<file path="src/rtl/load_store_pkg.sv">
// Shared types for the load path: funct3 encodings, load control word, FSM states.
package load_store_pkg;

  localparam int unsigned XLEN   = 32;
  localparam int unsigned F3_W   = 3;
  localparam int unsigned LANE_W = 2;
  localparam int unsigned RD_W   = 5;

  localparam logic [F3_W-1:0] F3_LB  = 3'b000;
  localparam logic [F3_W-1:0] F3_LH  = 3'b001;
  localparam logic [F3_W-1:0] F3_LW  = 3'b010;
  localparam logic [F3_W-1:0] F3_LBU = 3'b100;
  localparam logic [F3_W-1:0] F3_LHU = 3'b101;

  typedef enum logic [1:0] {
    S_IDLE,
    S_REQ,
    S_WAIT,
    S_RESP
  } l_state_t;

  // Load control: funct3 plus the byte lane, laid out like the store control word.
  typedef struct packed {
    logic [F3_W-1:0]   funct3;
    logic [LANE_W-1:0] lane;
  } l_ctrl_t;

  // High for an illegal funct3 or a misaligned half/word access.
  function automatic logic ctrl_err(input l_ctrl_t c);
    case (c.funct3)
      F3_LB, F3_LBU: return 1'b0;
      F3_LH, F3_LHU: return c.lane[0];
      F3_LW:         return c.lane != LANE_W'(0);
      default:       return 1'b1;
    endcase
  endfunction

endpackage

</file>
<file path="src/rtl/load_unit_if.sv">
// Load unit bus bundle: request, data-memory read and writeback channels.
// Modports: slave = load unit, master = core/memory side driving it.
interface load_unit_if;
  import load_store_pkg::*;

  logic                req_valid;
  logic                req_ready;
  logic [F3_W-1:0]     req_funct3;
  logic [XLEN-1:0]     req_addr;
  logic [RD_W-1:0]     req_rd;

  logic                mem_req_valid;
  logic                mem_req_ready;
  logic [XLEN-1:0]     mem_addr;
  logic                mem_rvalid;
  logic [XLEN-1:0]     mem_rdata;

  logic                wb_valid;
  logic                wb_ready;
  logic [XLEN-1:0]     wb_data;
  logic [RD_W-1:0]     wb_rd;
  logic                wb_err;

  modport slave (
    input  req_valid, req_funct3, req_addr, req_rd,
    input  mem_req_ready, mem_rvalid, mem_rdata,
    input  wb_ready,
    output req_ready, mem_req_valid, mem_addr,
    output wb_valid, wb_data, wb_rd, wb_err
  );

  modport master (
    output req_valid, req_funct3, req_addr, req_rd,
    output mem_req_ready, mem_rvalid, mem_rdata,
    output wb_ready,
    input  req_ready, mem_req_valid, mem_addr,
    input  wb_valid, wb_data, wb_rd, wb_err
  );

endinterface

</file>
<file path="src/rtl/load_extract.sv">
// Combinational byte/half/word selection with sign or zero extension.
// Ports: funct3 (load type), lane (addr[1:0]), rdata (read word), data_c (result).
module load_extract
  import load_store_pkg::*;
(
  input  logic [F3_W-1:0]   funct3,
  input  logic [LANE_W-1:0] lane,
  input  logic [XLEN-1:0]   rdata,
  output logic [XLEN-1:0]   data_c
);

  logic [7:0]  byte_sel;
  logic [15:0] half_sel;

  always_comb begin
    byte_sel = 8'h00;
    case (lane)
      2'd0:    byte_sel = rdata[7:0];
      2'd1:    byte_sel = rdata[15:8];
      2'd2:    byte_sel = rdata[23:16];
      default: byte_sel = rdata[31:24];
    endcase
    half_sel = lane[1] ? rdata[31:16] : rdata[15:0];

    data_c = '0;
    case (funct3)
      F3_LB:   data_c = {{(XLEN-8){byte_sel[7]}}, byte_sel};
      F3_LBU:  data_c = {{(XLEN-8){1'b0}}, byte_sel};
      F3_LH:   data_c = {{(XLEN-16){half_sel[15]}}, half_sel};
      F3_LHU:  data_c = {{(XLEN-16){1'b0}}, half_sel};
      F3_LW:   data_c = rdata;
      default: data_c = '0;
    endcase
  end

endmodule

</file>
<file path="src/rtl/load_unit.sv">
// Sequential load path: checks alignment, issues a word read, extracts and
// extends the addressed data, returns it through a valid/ready writeback port.
// Ports: clk, rst_n (async active-low), bus (load_unit_if.slave: req/mem/wb).
// Optional LOAD_TIMEOUT_EN: WAIT aborts with wb_err after TIMEOUT_CYCLES and
// the orphaned read response is later dropped.
module load_unit
  import load_store_pkg::*;
#(
  parameter int unsigned TIMEOUT_CYCLES = 16,
  parameter int unsigned TMO_W          = $clog2(TIMEOUT_CYCLES + 1)
) (
  input  logic       clk,
  input  logic       rst_n,
  load_unit_if.slave bus
);

  l_state_t        state, state_n;
  l_ctrl_t         ctrl_in, ctrl_q;
  logic            accept, req_err, data_done, tmo_fire;
  logic            rsp_take, tmo_hit;
  logic [XLEN-1:0] ext_data_c;

  load_extract u_extract (
    .funct3 (ctrl_q.funct3),
    .lane   (ctrl_q.lane),
    .rdata  (bus.mem_rdata),
    .data_c (ext_data_c)
  );

`ifdef LOAD_TIMEOUT_EN
  logic             stale_q;
  logic [TMO_W-1:0] tmo_cnt;

  // A response owed to a timed-out load must not complete a later one.
  assign rsp_take = bus.mem_rvalid && !stale_q;
  assign tmo_hit  = (tmo_cnt == TMO_W'(TIMEOUT_CYCLES - 1));

  // Timeout counter and stale-response flag.
  always_ff @(posedge clk or negedge rst_n) begin
    if (!rst_n) begin
      tmo_cnt <= '0;
      stale_q <= 1'b0;
    end else begin
      if (state_n == S_WAIT && state != S_WAIT) begin
        tmo_cnt <= '0;
      end else if (state == S_WAIT && !rsp_take) begin
        tmo_cnt <= tmo_cnt + TMO_W'(1);
      end
      if (tmo_fire) begin
        stale_q <= 1'b1;
      end else if (bus.mem_rvalid && stale_q) begin
        stale_q <= 1'b0;
      end
    end
  end
`else
  logic tmo_unused;

  assign rsp_take   = bus.mem_rvalid;
  assign tmo_hit    = 1'b0;
  assign tmo_unused = |TMO_W'(TIMEOUT_CYCLES);
`endif

  // State register.
  always_ff @(posedge clk or negedge rst_n) begin
    if (!rst_n) state <= S_IDLE;
    else        state <= state_n;
  end

  // Next-state and transition strobes.
  always_comb begin
    state_n   = state;
    accept    = 1'b0;
    req_err   = 1'b0;
    data_done = 1'b0;
    tmo_fire  = 1'b0;
    ctrl_in   = '{funct3: bus.req_funct3, lane: bus.req_addr[LANE_W-1:0]};
    case (state)
      S_IDLE: begin
        if (bus.req_valid && bus.req_ready) begin
          accept  = 1'b1;
          req_err = ctrl_err(ctrl_in);
          state_n = req_err ? S_RESP : S_REQ;
        end
      end
      S_REQ: begin
        if (bus.mem_req_ready) state_n = S_WAIT;
      end
      S_WAIT: begin
        // Data beats a coincident timeout.
        if (rsp_take) begin
          data_done = 1'b1;
          state_n   = S_RESP;
        end else if (tmo_hit) begin
          tmo_fire = 1'b1;
          state_n  = S_RESP;
        end
      end
      S_RESP: begin
        if (bus.wb_ready) state_n = S_IDLE;
      end
      default: state_n = S_IDLE;
    endcase
  end

  // Registered outputs and captured request.
  always_ff @(posedge clk or negedge rst_n) begin
    if (!rst_n) begin
      bus.req_ready     <= 1'b1;
      bus.mem_req_valid <= 1'b0;
      bus.mem_addr      <= '0;
      bus.wb_valid      <= 1'b0;
      bus.wb_data       <= '0;
      bus.wb_rd         <= '0;
      bus.wb_err        <= 1'b0;
      ctrl_q            <= '0;
    end else begin
      bus.req_ready     <= (state_n == S_IDLE);
      bus.mem_req_valid <= (state_n == S_REQ);
      bus.wb_valid      <= (state_n == S_RESP);
      if (accept) begin
        ctrl_q    <= ctrl_in;
        bus.wb_rd <= bus.req_rd;
        if (req_err) begin
          bus.wb_err  <= 1'b1;
          bus.wb_data <= '0;
        end else begin
          bus.mem_addr <= {bus.req_addr[XLEN-1:LANE_W], LANE_W'(0)};
        end
      end
      if (data_done) begin
        bus.wb_data <= ext_data_c;
        bus.wb_err  <= 1'b0;
      end
      if (tmo_fire) begin
        bus.wb_data <= '0;
        bus.wb_err  <= 1'b1;
      end
    end
  end

endmodule

</file>
<file path="src/flat_wrapper.sv">
// flat-port wrapper written by rule: the top's interface ports become plain ports
module load_unit_flat import load_store_pkg::*;
#(
  parameter int unsigned TIMEOUT_CYCLES = 16,
  parameter int unsigned TMO_W          = $clog2(TIMEOUT_CYCLES + 1)
)
  (clk, rst_n, bus_req_valid, bus_req_funct3, bus_req_addr, bus_req_rd, bus_mem_req_ready, bus_mem_rvalid, bus_mem_rdata, bus_wb_ready, bus_req_ready, bus_mem_req_valid, bus_mem_addr, bus_wb_valid, bus_wb_data, bus_wb_rd, bus_wb_err);
  load_unit_if bus_i ();
  input  logic clk;
  input  logic rst_n;
  input wire logic [$bits(bus_i.req_valid)-1:0] bus_req_valid;
  input wire logic [$bits(bus_i.req_funct3)-1:0] bus_req_funct3;
  input wire logic [$bits(bus_i.req_addr)-1:0] bus_req_addr;
  input wire logic [$bits(bus_i.req_rd)-1:0] bus_req_rd;
  input wire logic [$bits(bus_i.mem_req_ready)-1:0] bus_mem_req_ready;
  input wire logic [$bits(bus_i.mem_rvalid)-1:0] bus_mem_rvalid;
  input wire logic [$bits(bus_i.mem_rdata)-1:0] bus_mem_rdata;
  input wire logic [$bits(bus_i.wb_ready)-1:0] bus_wb_ready;
  output wire logic [$bits(bus_i.req_ready)-1:0] bus_req_ready;
  output wire logic [$bits(bus_i.mem_req_valid)-1:0] bus_mem_req_valid;
  output wire logic [$bits(bus_i.mem_addr)-1:0] bus_mem_addr;
  output wire logic [$bits(bus_i.wb_valid)-1:0] bus_wb_valid;
  output wire logic [$bits(bus_i.wb_data)-1:0] bus_wb_data;
  output wire logic [$bits(bus_i.wb_rd)-1:0] bus_wb_rd;
  output wire logic [$bits(bus_i.wb_err)-1:0] bus_wb_err;
  assign bus_i.req_valid = bus_req_valid;
  assign bus_i.req_funct3 = bus_req_funct3;
  assign bus_i.req_addr = bus_req_addr;
  assign bus_i.req_rd = bus_req_rd;
  assign bus_i.mem_req_ready = bus_mem_req_ready;
  assign bus_i.mem_rvalid = bus_mem_rvalid;
  assign bus_i.mem_rdata = bus_mem_rdata;
  assign bus_i.wb_ready = bus_wb_ready;
  assign bus_req_ready = bus_i.req_ready;
  assign bus_mem_req_valid = bus_i.mem_req_valid;
  assign bus_mem_addr = bus_i.mem_addr;
  assign bus_wb_valid = bus_i.wb_valid;
  assign bus_wb_data = bus_i.wb_data;
  assign bus_wb_rd = bus_i.wb_rd;
  assign bus_wb_err = bus_i.wb_err;
  load_unit #(.TIMEOUT_CYCLES(TIMEOUT_CYCLES), .TMO_W(TMO_W)) u_core (.clk(clk), .rst_n(rst_n), .bus(bus_i));
endmodule
</file>
<file path="config.mk">
export PLATFORM = asap7
export DESIGN_NAME = load_unit_flat
export DESIGN_NICKNAME = d
export VERILOG_FILES = /design/src/rtl/load_store_pkg.sv /design/src/rtl/load_unit_if.sv /design/src/rtl/load_extract.sv /design/src/rtl/load_unit.sv /design/src/flat_wrapper.sv
export SDC_FILE = /design/constraint.sdc
export NUM_CORES = 1
export LEC_CHECK = 0
export BUFFER_PORTS_ARGS = -buffer_cell BUFx2_ASAP7_75t_R
export CORE_MARGIN = 0.5
export CORE_UTILIZATION = 52
export CORNER = TC
export DETAILED_ROUTE_END_ITERATION = 8
export PLACE_DENSITY_LB_ADDON = 0.25
export SETUP_SLACK_MARGIN = 5.0
export SLEW_MARGIN = 20
export SYNTH_ARGS = -nofsm -noshare
export SYNTH_HDL_FRONTEND = slang
export SYNTH_SLANG_ARGS = --single-unit
export TNS_END_PERCENT = 50
</file>
<file path="constraint.sdc">
# times in ps, capacitances in fF
create_clock -name clk -period 300 [get_ports clk]
set_input_delay 30 -clock clk [delete_from_list [all_inputs] [get_ports clk]]
set_output_delay 30 -clock clk [all_outputs]
set_load 2 [all_outputs]
</file>
==> run metrics, run 1 <==
R2R Path Start=u_core.ctrl_q[3]$_DFFE_PN0P_; critical path capture point type=register; Hold WS=2.78 ps; drt drc=0; global-route wire length before repair=2140 um; Lkg Pwr=55.6 nW; # rows=38; Die Width=11.5 um; r2r endpoint=u_core.bus.wb_data[27]$_DFFE_PN0P_; Cell Area, Placed=73.3 sq um; Critical Path Source Type=register; Clk Latency, worst-skew pair=66 ps; vias in the first global route=4745; Syn Inst Count=409; Least-Margin Pin Slew=133 ps; Synth cell types=23; Final period util=94.9%; WL/cell=1.76 um; WL final=1350 um; RSZ-0062 raised after global routing=false; CTS tree=built; full die area=133 sq um; Synth Cell Area=57.6 sq um; Hold Path Class=primary input to async pin; setup slack, reg-to-reg=15 ps; final setup fails=0; Pwr Density=19400 mW/mm^2; Sw Ratio=37.6%; sequential cell area fraction in the yosys report=51.3%; clock power share=12.9%; Net Switching=0.576 mW; Slew Limit Fails=0; Clock Pin Slew Worst Setup and Hold Paths=38 ps; total track usage=12.3%; status=completed; # fillers=548; Initial Utilization=53.6%; critical setup path kind=register to register; Post-Place Cells=698; GR Overflow Total=0; commonest cells after routing, fill and taps aside=212 x BUFx2, 79 x INVx1, 78 x DFFASRHQNx1, 78 x TIEHIx1, 67 x AO21x1; maxcap violations=0; share of cells above drive strength 1=46.8%; PortBufs=148; post_cts resized=0; Synth warnings=1; ant diodes=0; final hold vios=0; die height=11.5 um; worst reg2reg path depth=5; CTS Buf Count=9; Slew headroom=58.5%; largest net degree at the start of global routing=33; Root Buffer=BUFx2; number of DRC markers in iteration 0=138; final std cells w/o fill=769; combinational power share=53.9%; post-route minimum period=285 ps; Final Net Count=766; I/O pin count=151; crit-path max FO=16; vias per cell=6.54; clk buf depth=2; commonest non-fill, non-tap cell in the layout=BUFx2; crit path DAT=346 ps; Critical Path RT=362 ps; Area Overhead vs Synth=37.0%; First-pass DRT Iterations=5; GP Congestion=0.550; fin area=79.0 sq um; DP Wirelength=975 um; worst vdd ir=8.49 mV; Pint=0.957 mW; H-tree level count=3; Max Freq=3.51 GHz; clk_skew=5.85 ps; setup_tns=0 ps; FF+latch count, synth=78; syn_area_per_cell=0.141 sq um; Antenna Violating Nets Remaining=0; clock sink total=78; core area=107 sq um; routed vias=5031; Flop pwr share=33.3%
synth_stat cells, drive strengths merged:
master / n / share of area, %
DFFASRHQN: 78 / 51
INV: 81 / 6.2
OA211: 7 / 1.4
AO33: 3 / 0.76
OR4: 5 / 0.89
NOR2: 6 / 0.91
AO222: 5 / 1.5
AND2: 61 / 9.3
OR3: 4 / 0.61
NOR3: 1 / 0.28
OA21: 11 / 1.9
BUF: 27 / 3.8
OR2: 2 / 0.30
AO21: 67 / 10
AO32: 17 / 3.4
AO22: 17 / 3.9
TIELO: 1 / 0.076
AND4: 1 / 0.18
TIEHI: 1 / 0.076
AO221: 9 / 2.3
AND3: 5 / 0.76
area by class of cell:
type                       count  area (sq um)  area share (%)
multi-input combinational    221          22.2            28.1
inverter                      81          3.57            4.52
sequential                    78          29.6            37.4
clock buffer                  13          1.44            1.83
timing repair buffer         217          16.2            20.5
tie                           80          3.50            4.43
clock inverter                 3         0.262           0.332
tap                           76          2.22            2.81
through the flow:
| step | power, mW | utilization [%] | worst slack [ps] |
|---|---|---|---|
| 3_3_place_gp | 1.31 | 68.2 | 31.2 |
| 6_report | 1.53 | 73.5 | 15.4 |
| 5_1_grt | 1.58 | 73.5 | 9.55 |
| 2_1_floorplan | 1.13 | - | 31.9 |
| 3_5_place_dp | 1.32 | 68.2 | 25.7 |
| 4_1_cts | 1.53 | 72.8 | 18.5 |
power by group through the flow:
stage,combinational (mW),clock [mW],sequential [mW]
2_1_floorplan,0.617,0,0.509
6_report,0.826,0.197,0.510
4_1_cts,0.818,0.198,0.510
5_1_grt,0.860,0.207,0.516
3_5_place_dp,0.804,0,0.520
3_3_place_gp,0.796,0,0.518
critical path, stage by stage, from the launching register on:
cell and delay, ps:
DFFASRHQNx1 83, AND2x2 41, AND2x2 26, AO222x2 67, AO21x1 30, AO32x1 31
sequential cells by signal (all words and copies together) (netlist names):
| signal | count |
|---|---|
| u_core.bus.wb_data | 32 |
| u_core.bus.mem_addr | 30 |
| u_core.bus.wb_rd | 5 |
| u_core.ctrl_q | 5 |
| u_core.state | 2 |
| u_core.bus.mem_req_valid | 1 |
| u_core.bus.req_ready | 1 |
| u_core.bus.wb_err | 1 |
| u_core.bus.wb_valid | 1 |
worst max path at each step:
stage                                 start                                  to  slack [ps]  depth (start not counted)
2_1_floorplan  u_core.ctrl_q[3]$_DFFE_PN0P_  u_core.bus.wb_data[21]$_DFFE_PN0P_          32                          6
3_3_place_gp   u_core.ctrl_q[3]$_DFFE_PN0P_  u_core.bus.wb_data[24]$_DFFE_PN0P_          31                          5
3_5_place_dp   u_core.ctrl_q[3]$_DFFE_PN0P_  u_core.bus.wb_data[24]$_DFFE_PN0P_          26                          5
4_1_cts        u_core.ctrl_q[3]$_DFFE_PN0P_  u_core.bus.wb_data[24]$_DFFE_PN0P_          19                          5
5_1_grt        u_core.ctrl_q[3]$_DFFE_PN0P_  u_core.bus.wb_data[29]$_DFFE_PN0P_          10                          5
6_report       u_core.ctrl_q[3]$_DFFE_PN0P_  u_core.bus.wb_data[27]$_DFFE_PN0P_          15                          5
logic make-up after synthesis:
kind of cell    after synthesis  synth area share, %
buf+inv                     108                 9.99
flops                        78                 51.3
compound gates              136                 25.4
other cells                   2                0.152
simple gates                 85                 13.2
routing by layer:
| metal | vias to the layer above | GRT usage [%] | routed length (um) |
|---|---|---|---|
| M2 | 2628 | 27.0 | 437 |
| M1 | 1856 | - | - |
| M3 | 443 | 25.6 | 689 |
| M7 | - | 0 | 0 |
| M5 | 0 | 5.04 | 69 |
| M4 | 104 | 3.11 | 156 |
| M6 | 0 | 0 | 0 |
what timing repair did:
| action | CTS | global route |
|---|---|---|
| hold buffers | 45 | 10 |
| setup buffers | 0 | 0 |
| hold endpoints to repair | 67 | 11 |
| endpoints found under the setup margin | 0 | 0 |
(Power assumes the default switching activity.)
==> inputs of run 2 (changes only) <==
--- a/config.mk
+++ b/config.mk
@@ -6,12 +6,14 @@
 export NUM_CORES = 1
 export LEC_CHECK = 0
 export BUFFER_PORTS_ARGS = -buffer_cell BUFx2_ASAP7_75t_R
+export CORE_ASPECT_RATIO = 0.9
 export CORE_MARGIN = 0.5
-export CORE_UTILIZATION = 52
+export CORE_UTILIZATION = 45
 export CORNER = TC
 export DETAILED_ROUTE_END_ITERATION = 8
 export PLACE_DENSITY_LB_ADDON = 0.25
 export SETUP_SLACK_MARGIN = 5.0
+export SKIP_CTS_REPAIR_TIMING = 1
 export SLEW_MARGIN = 20
 export SYNTH_ARGS = -nofsm -noshare
 export SYNTH_HDL_FRONTEND = slang
==> run 2 against run 1 <==
  * Combinational power is 0.6% higher
  * Count of clock-buffer cells in the layout shrank 1
  * Worst hold slack got worse by 0.56 ps
  * Sequential share of layout area increased by 0.74 points
  * Clock power is 9% lower
  * Critical path depth is the same
  * Cell area is 1.9% lower
  * Critical path type unchanged
  * Largest cell class unchanged
  * Largest power group unchanged
==> run metrics, run 2 (synthesis gave the netlist of run 1 again) <==
Cell Area, Placed=73.3 sq um (unchanged); largest registers=u_core.bus.wb_data x32, u_core.bus.mem_addr x30; Initial Utilization=46.1% (-7.6 points); Clk Latency, worst-skew pair=63 ps (-3 ps); clock sink total=78 (unchanged); Antenna Violating Nets Remaining=0 (unchanged); GP Congestion=0.575 (+4.6%); First-pass DRT Iterations=4 (-1); routed vias=4938 (-1.8%); Lkg Pwr=53.9 nW (-3.2%); worst vdd ir=4.73 mV (-44%); setup slack, reg-to-reg=16 ps (about the same); Max Freq=3.52 GHz (+0.19%); # fillers=703 (+28%); WL final=1340 um (-0.74%); global-route wire length before repair=2080 um (-3.0%); vias per cell=6.57 (+0.37%); RSZ-0062 raised after global routing=false; core area=125 sq um (+16%); # rows=39 (+2.6%); total track usage=10.8% (-1.5 points); worst setup path endpoint=u_core.bus.wb_data[24]$_DFFE_PN0P_; drt drc=0 (unchanged); status=completed; Area Overhead vs Synth=34.4%; CTS Buf Count=9 (unchanged); critical setup path kind=register to register; Root Buffer=BUFx4; final std cells w/o fill=752 (-2.2%); full die area=152 sq um (+14%); Hold Path Class=primary input to async pin; commonest cells after routing, fill and taps aside=187 x BUFx2, 79 x INVx1, 78 x DFFASRHQNx1, 78 x TIEHIx1, 67 x AO21x1; commonest non-fill, non-tap cell in the layout=BUFx2; Die Width=12.9 um (+12%); r2r endpoint=u_core.bus.wb_data[24]$_DFFE_PN0P_; maxcap violations=0 (unchanged); Post-Place Cells=700 (+0.29%); worst setup path startpoint=u_core.ctrl_q[3]$_DFFE_PN0P_; GR Overflow Total=0 (unchanged); fin util=61.9% (-12 points); worst reg2reg path depth=5 (unchanged); DP Wirelength=975 um (about the same); clk buf depth=2 (unchanged); setup_tns=0 ps (unchanged); max reg flops=32 (unchanged); Final Power=1.52 mW (-1.0%); CTS tree=built; H-tree level count=3 (unchanged); PortBufs=148 (unchanged); vias in the first global route=4610 (-2.8%); Least-Margin Pin Slew=108 ps (-25.0 ps); Critical Path Source Type=register; Critical Path RT=357 ps (-4 ps); Final Net Count=748 (-2.3%); fin area=77.5 sq um (-1.9%); I/O pin count=151 (unchanged); critical path capture point type=register; clk_skew=4.23 ps (-1.63 ps); Final period util=94.7% (-0.18 points); WL/cell=1.78 um (+1.5%); crit path DAT=341 ps (-5 ps); crit-path max FO=16 (unchanged); die height=11.7 um (+1.8%); number of DRC markers in iteration 0=170 (+23%); Pwr Density=19600 mW/mm^2 (+0.93%); ant diodes=0 (unchanged); share of cells above drive strength 1=45.3% (-1.5 points); post-route minimum period=284 ps (-0.528 ps); R2R Path Start=u_core.ctrl_q[3]$_DFFE_PN0P_; Slew Limit Fails=0 (unchanged); final hold vios=0 (unchanged); Biggest register=u_core.bus.wb_data; largest net degree at the start of global routing=65 (+97%); Clock Pin Slew Worst Setup and Hold Paths=23 ps (-15 ps); final setup fails=0 (unchanged); Slew headroom=66.3% (+7.8 points)
[run 2: changes by cell type in the layout (fill, tap and decap cells not counted), sizes merged]
cell and delta:
BUF -19
[run 2: layer usage]
layer,wire length [um],vias to the layer above,track usage (%)
M1,-,1819,-
M2,445,2578,24.1
M3,665,425,21.4
M4,168,116,3.54
M5,63,0,4.45
M6,0,0,0
M7,0,-,0
[run 2: critical path, stage by stage, from the launching register on]
cell,delay [ps]
DFFASRHQNx1,79
AND2x2,42
AND2x2,27
AO222x2,66
AO21x1,30
AO32x1,31
[run 2: report_power, final]
group	total (mW)	switching, mW	internal, mW
registers	0.507	0.0478	0.459
logic	0.831	0.420	0.411
clock network	0.179	0.103	0.0763
[run 2: area by class of cell]
| class | instances | area [sq um] | area share (%) |
|---|---|---|---|
| clock buffers | 12 | 1.24 | 1.60 |
| clock inverters | 3 | 0.248 | 0.320 |
| inverters | 81 | 3.57 | 4.61 |
| multi-input cells | 221 | 22.2 | 28.7 |
| flip-flops and latches | 78 | 29.6 | 38.2 |
| well taps | 78 | 2.27 | 2.94 |
| tie cells | 80 | 3.50 | 4.52 |
| repair buffers | 199 | 14.8 | 19.1 |
[run 2: worst min-delay path by stage]
stage                       from                                   to  slack (ps)
6_report                   rst_n         u_core.ctrl_q[0]$_DFFE_PN0P_           2
5_1_grt        bus_req_funct3[0]         u_core.ctrl_q[2]$_DFFE_PN0P_        0.09
3_3_place_gp               rst_n  u_core.bus.mem_addr[23]$_DFFE_PN0P_          39
3_5_place_dp               rst_n  u_core.bus.mem_addr[22]$_DFFE_PN0P_          39
4_1_cts                    rst_n  u_core.bus.mem_addr[22]$_DFFE_PN0P_         -34
2_1_floorplan              rst_n       u_core.bus.req_ready$_DFF_PN1_           3
[run 2: per-stage QoR]
| stage | setup slack (ps) | hold slack (ps) |
|---|---|---|
| 2_1_floorplan | 31.9 | 3.33 |
| 3_3_place_gp | 31.1 | 39.0 |
| 3_5_place_dp | 24.1 | 39.4 |
| 4_1_cts | 19.4 | -34.1 |
| 5_1_grt | 8.69 | 0.0895 |
| 6_report | 15.9 | 2.22 |
==> inputs of run 3 (changes only) <==
--- a/config.mk
+++ b/config.mk
@@ -10,6 +10,7 @@
 export CORE_MARGIN = 0.5
 export CORE_UTILIZATION = 45
 export CORNER = TC
+export CTS_BUF_LIST = BUFx8_ASAP7_75t_R BUFx16f_ASAP7_75t_R
 export DETAILED_ROUTE_END_ITERATION = 8
 export PLACE_DENSITY_LB_ADDON = 0.25
 export SETUP_SLACK_MARGIN = 5.0
==> run 3 against run 2 <==
  * Flip-flop and latch count unchanged
  * Non-clock buffer count decreased by 33
  * First-iteration DRC count increased by 16%
  * Die area unchanged
  * Cell area decreased by 2.3%
  * Register-to-register slack improved by 3 ps
  * Combinational power decreased by 1%
  * Fmax increased by 1.0%
  * Setup slack improved by 2.8 ps
  * Clock power increased by 26%
  * Critical path type unchanged
  * Highest routed layer unchanged
==> run metrics, run 3 (synthesis gave the netlist of run 1 again) <==
PortBufs=148 (unchanged); global-route wire length before repair=2080 um (+0.34%); CTS tree=built; crit-path max FO=16 (unchanged); Die Width=12.9 um (unchanged); Root Buffer=BUFx8; DP Wirelength=975 um (unchanged); Critical Path Source Type=register; M3 WL=636 um (-4.4%); M2 WL=435 um (-2.2%); WL/cell=1.81 um (+1.6%); Lkg Pwr=52.6 nW (-2.3%); full die area=152 sq um (unchanged); ant diodes=0 (unchanged); RSZ-0062 raised after global routing=false; Final period util=93.8% (-0.94 points); Slew Limit Fails=0 (unchanged); clock sink total=78 (unchanged); maxcap violations=0 (unchanged); Slew headroom=68.8% (+2.5 points); Pwr Density=20600 mW/mm^2 (+5.1%); setup_tns=0 ps (unchanged); largest net degree at the start of global routing=65 (unchanged); Crit path largest cell delay=77 ps (-2 ps); vias per cell=6.60 (+0.57%); total track usage=10.8% (about the same); # fillers=706 (+0.43%); share of cells above drive strength 1=42.1% (-3.1 points); WL final=1300 um (-2.9%); max reg flops=32 (unchanged); Max Freq=3.56 GHz (+1.0%); commonest non-fill, non-tap cell in the layout=BUFx2; CTS Buf Count=9 (unchanged); Hold Path Class=primary input to async pin; First-pass DRT Iterations=4 (unchanged); CP most frequent cell=AND2x2; core area=125 sq um (unchanged); largest registers=u_core.bus.wb_data x32, u_core.bus.mem_addr x30; Antenna Violating Nets Remaining=0 (unchanged); Final Power=1.56 mW (+2.6%); Clock Pin Slew Worst Setup and Hold Paths=16 ps (-7 ps); Register Area=29.6 sq um (unchanged); crit path DAT=328 ps (-13 ps); Biggest register=u_core.bus.wb_data; clk buf depth=2 (unchanged); CP top delay family=compound AO/OA/AOI/OAI gates; Final Net Count=715 (-4.4%); status=completed; Critical Path RT=347 ps (-11 ps); clk_skew=2.81 ps (-1.42 ps); final setup fails=0 (unchanged); GR Overflow Total=0 (unchanged); worst path bufs/invs=0 (unchanged); routed vias=4748 (-3.8%); GP Congestion=0.575 (unchanged); Clk Latency, worst-skew pair=53 ps (-10 ps); vias in the first global route=4619 (+0.20%); I/O pin count=151 (unchanged); area of the multi-input gates=22.2 sq um (unchanged); Area Overhead vs Synth=31.2%; crit-path cells=AND2x2, AND2x2, AO222x2, AO21x1, AO32x1; final hold vios=0 (unchanged); critical setup path kind=register to register; M4 WL=161 um (-4.2%); H-tree level count=3 (unchanged); commonest cells after routing, fill and taps aside=152 x BUFx2, 81 x INVx1, 78 x DFFASRHQNx1, 78 x TIEHIx1, 67 x AO21x1; post-route minimum period=281 ps (-2.82 ps); number of DRC markers in iteration 0=197 (+16%); drt drc=0 (unchanged); worst vdd ir=4.81 mV (+1.8%); Slowest cell on crit path=DFFASRHQNx1; die height=11.7 um (unchanged); fin util=60.5% (-1.4 points); Initial Utilization=46.1% (unchanged); Least-Margin Pin Slew=99.7 ps (-8.12 ps); critical path capture point type=register; # rows=39 (unchanged)
## run 3: stage by stage
step                hold slack, ps  std cells  setup WS (ps)  area, sq um
finish                        2.02        719           18.7         75.7
global route                -0.121        719           10.4         75.7
CTS                          -20.2        715           21.1         75.4
detailed placement            39.4        700           24.1         73.3
global placement              39.0        700           31.1         73.3
floorplan                     3.33        487           31.9         61.1
## run 3: cell type report
cell class | instances | share of cell area [%]
repair buffers | 166 | 16.4
flip-flops and latches | 78 | 39.1
well taps | 78 | 3.01
multi-input cells | 221 | 29.4
clock inverters | 5 | 0.443
clock buffers | 10 | 2.31
tie cells | 80 | 4.63
inverters | 81 | 4.72
## run 3: path summary, 6_finish.rpt
path                       cells past startpoint                                  end  slack (ps)                                from
setup reg to reg                               5   u_core.bus.wb_data[24]$_DFFE_PN0P_          19        u_core.ctrl_q[3]$_DFFE_PN0P_
min in group clk                               3  u_core.bus.mem_addr[31]$_DFFE_PN0P_          12                    bus_req_addr[31]
hold / removal                                 3       u_core.bus.req_ready$_DFF_PN1_           2                               rst_n
max in group asynchronous                      4   u_core.bus.mem_addr[9]$_DFFE_PN0P_         227                               rst_n
hold reg to reg                                2   u_core.bus.wb_data[21]$_DFFE_PN0P_          68  u_core.bus.wb_data[21]$_DFFE_PN0P_
setup / recovery                               5   u_core.bus.wb_data[24]$_DFFE_PN0P_          19        u_core.ctrl_q[3]$_DFFE_PN0P_
## run 3: worst register-to-register path: stages (launching register included)
cell and delay (ps):
DFFASRHQNx1 77, AND2x2 42, AND2x2 27, AO222x2 66, AO21x1 32, AO32x1 31
## run 3: layer usage
layer	vias to the layer above	global-route usage, %	share of wire (%)
M1	1753	-	-
M2	2469	24.3	33
M3	412	21.5	49
M4	114	3.54	12
M5	0	4.28	5.4
M6	0	0	0
M7	-	0	0
## run 3: report_power, final
group	leakage, nW	internal [mW]	total (mW)	switching (mW)
clock network	2.72	0.119	0.226	0.108
logic	37.2	0.406	0.821	0.416
registers	12.6	0.461	0.509	0.0478
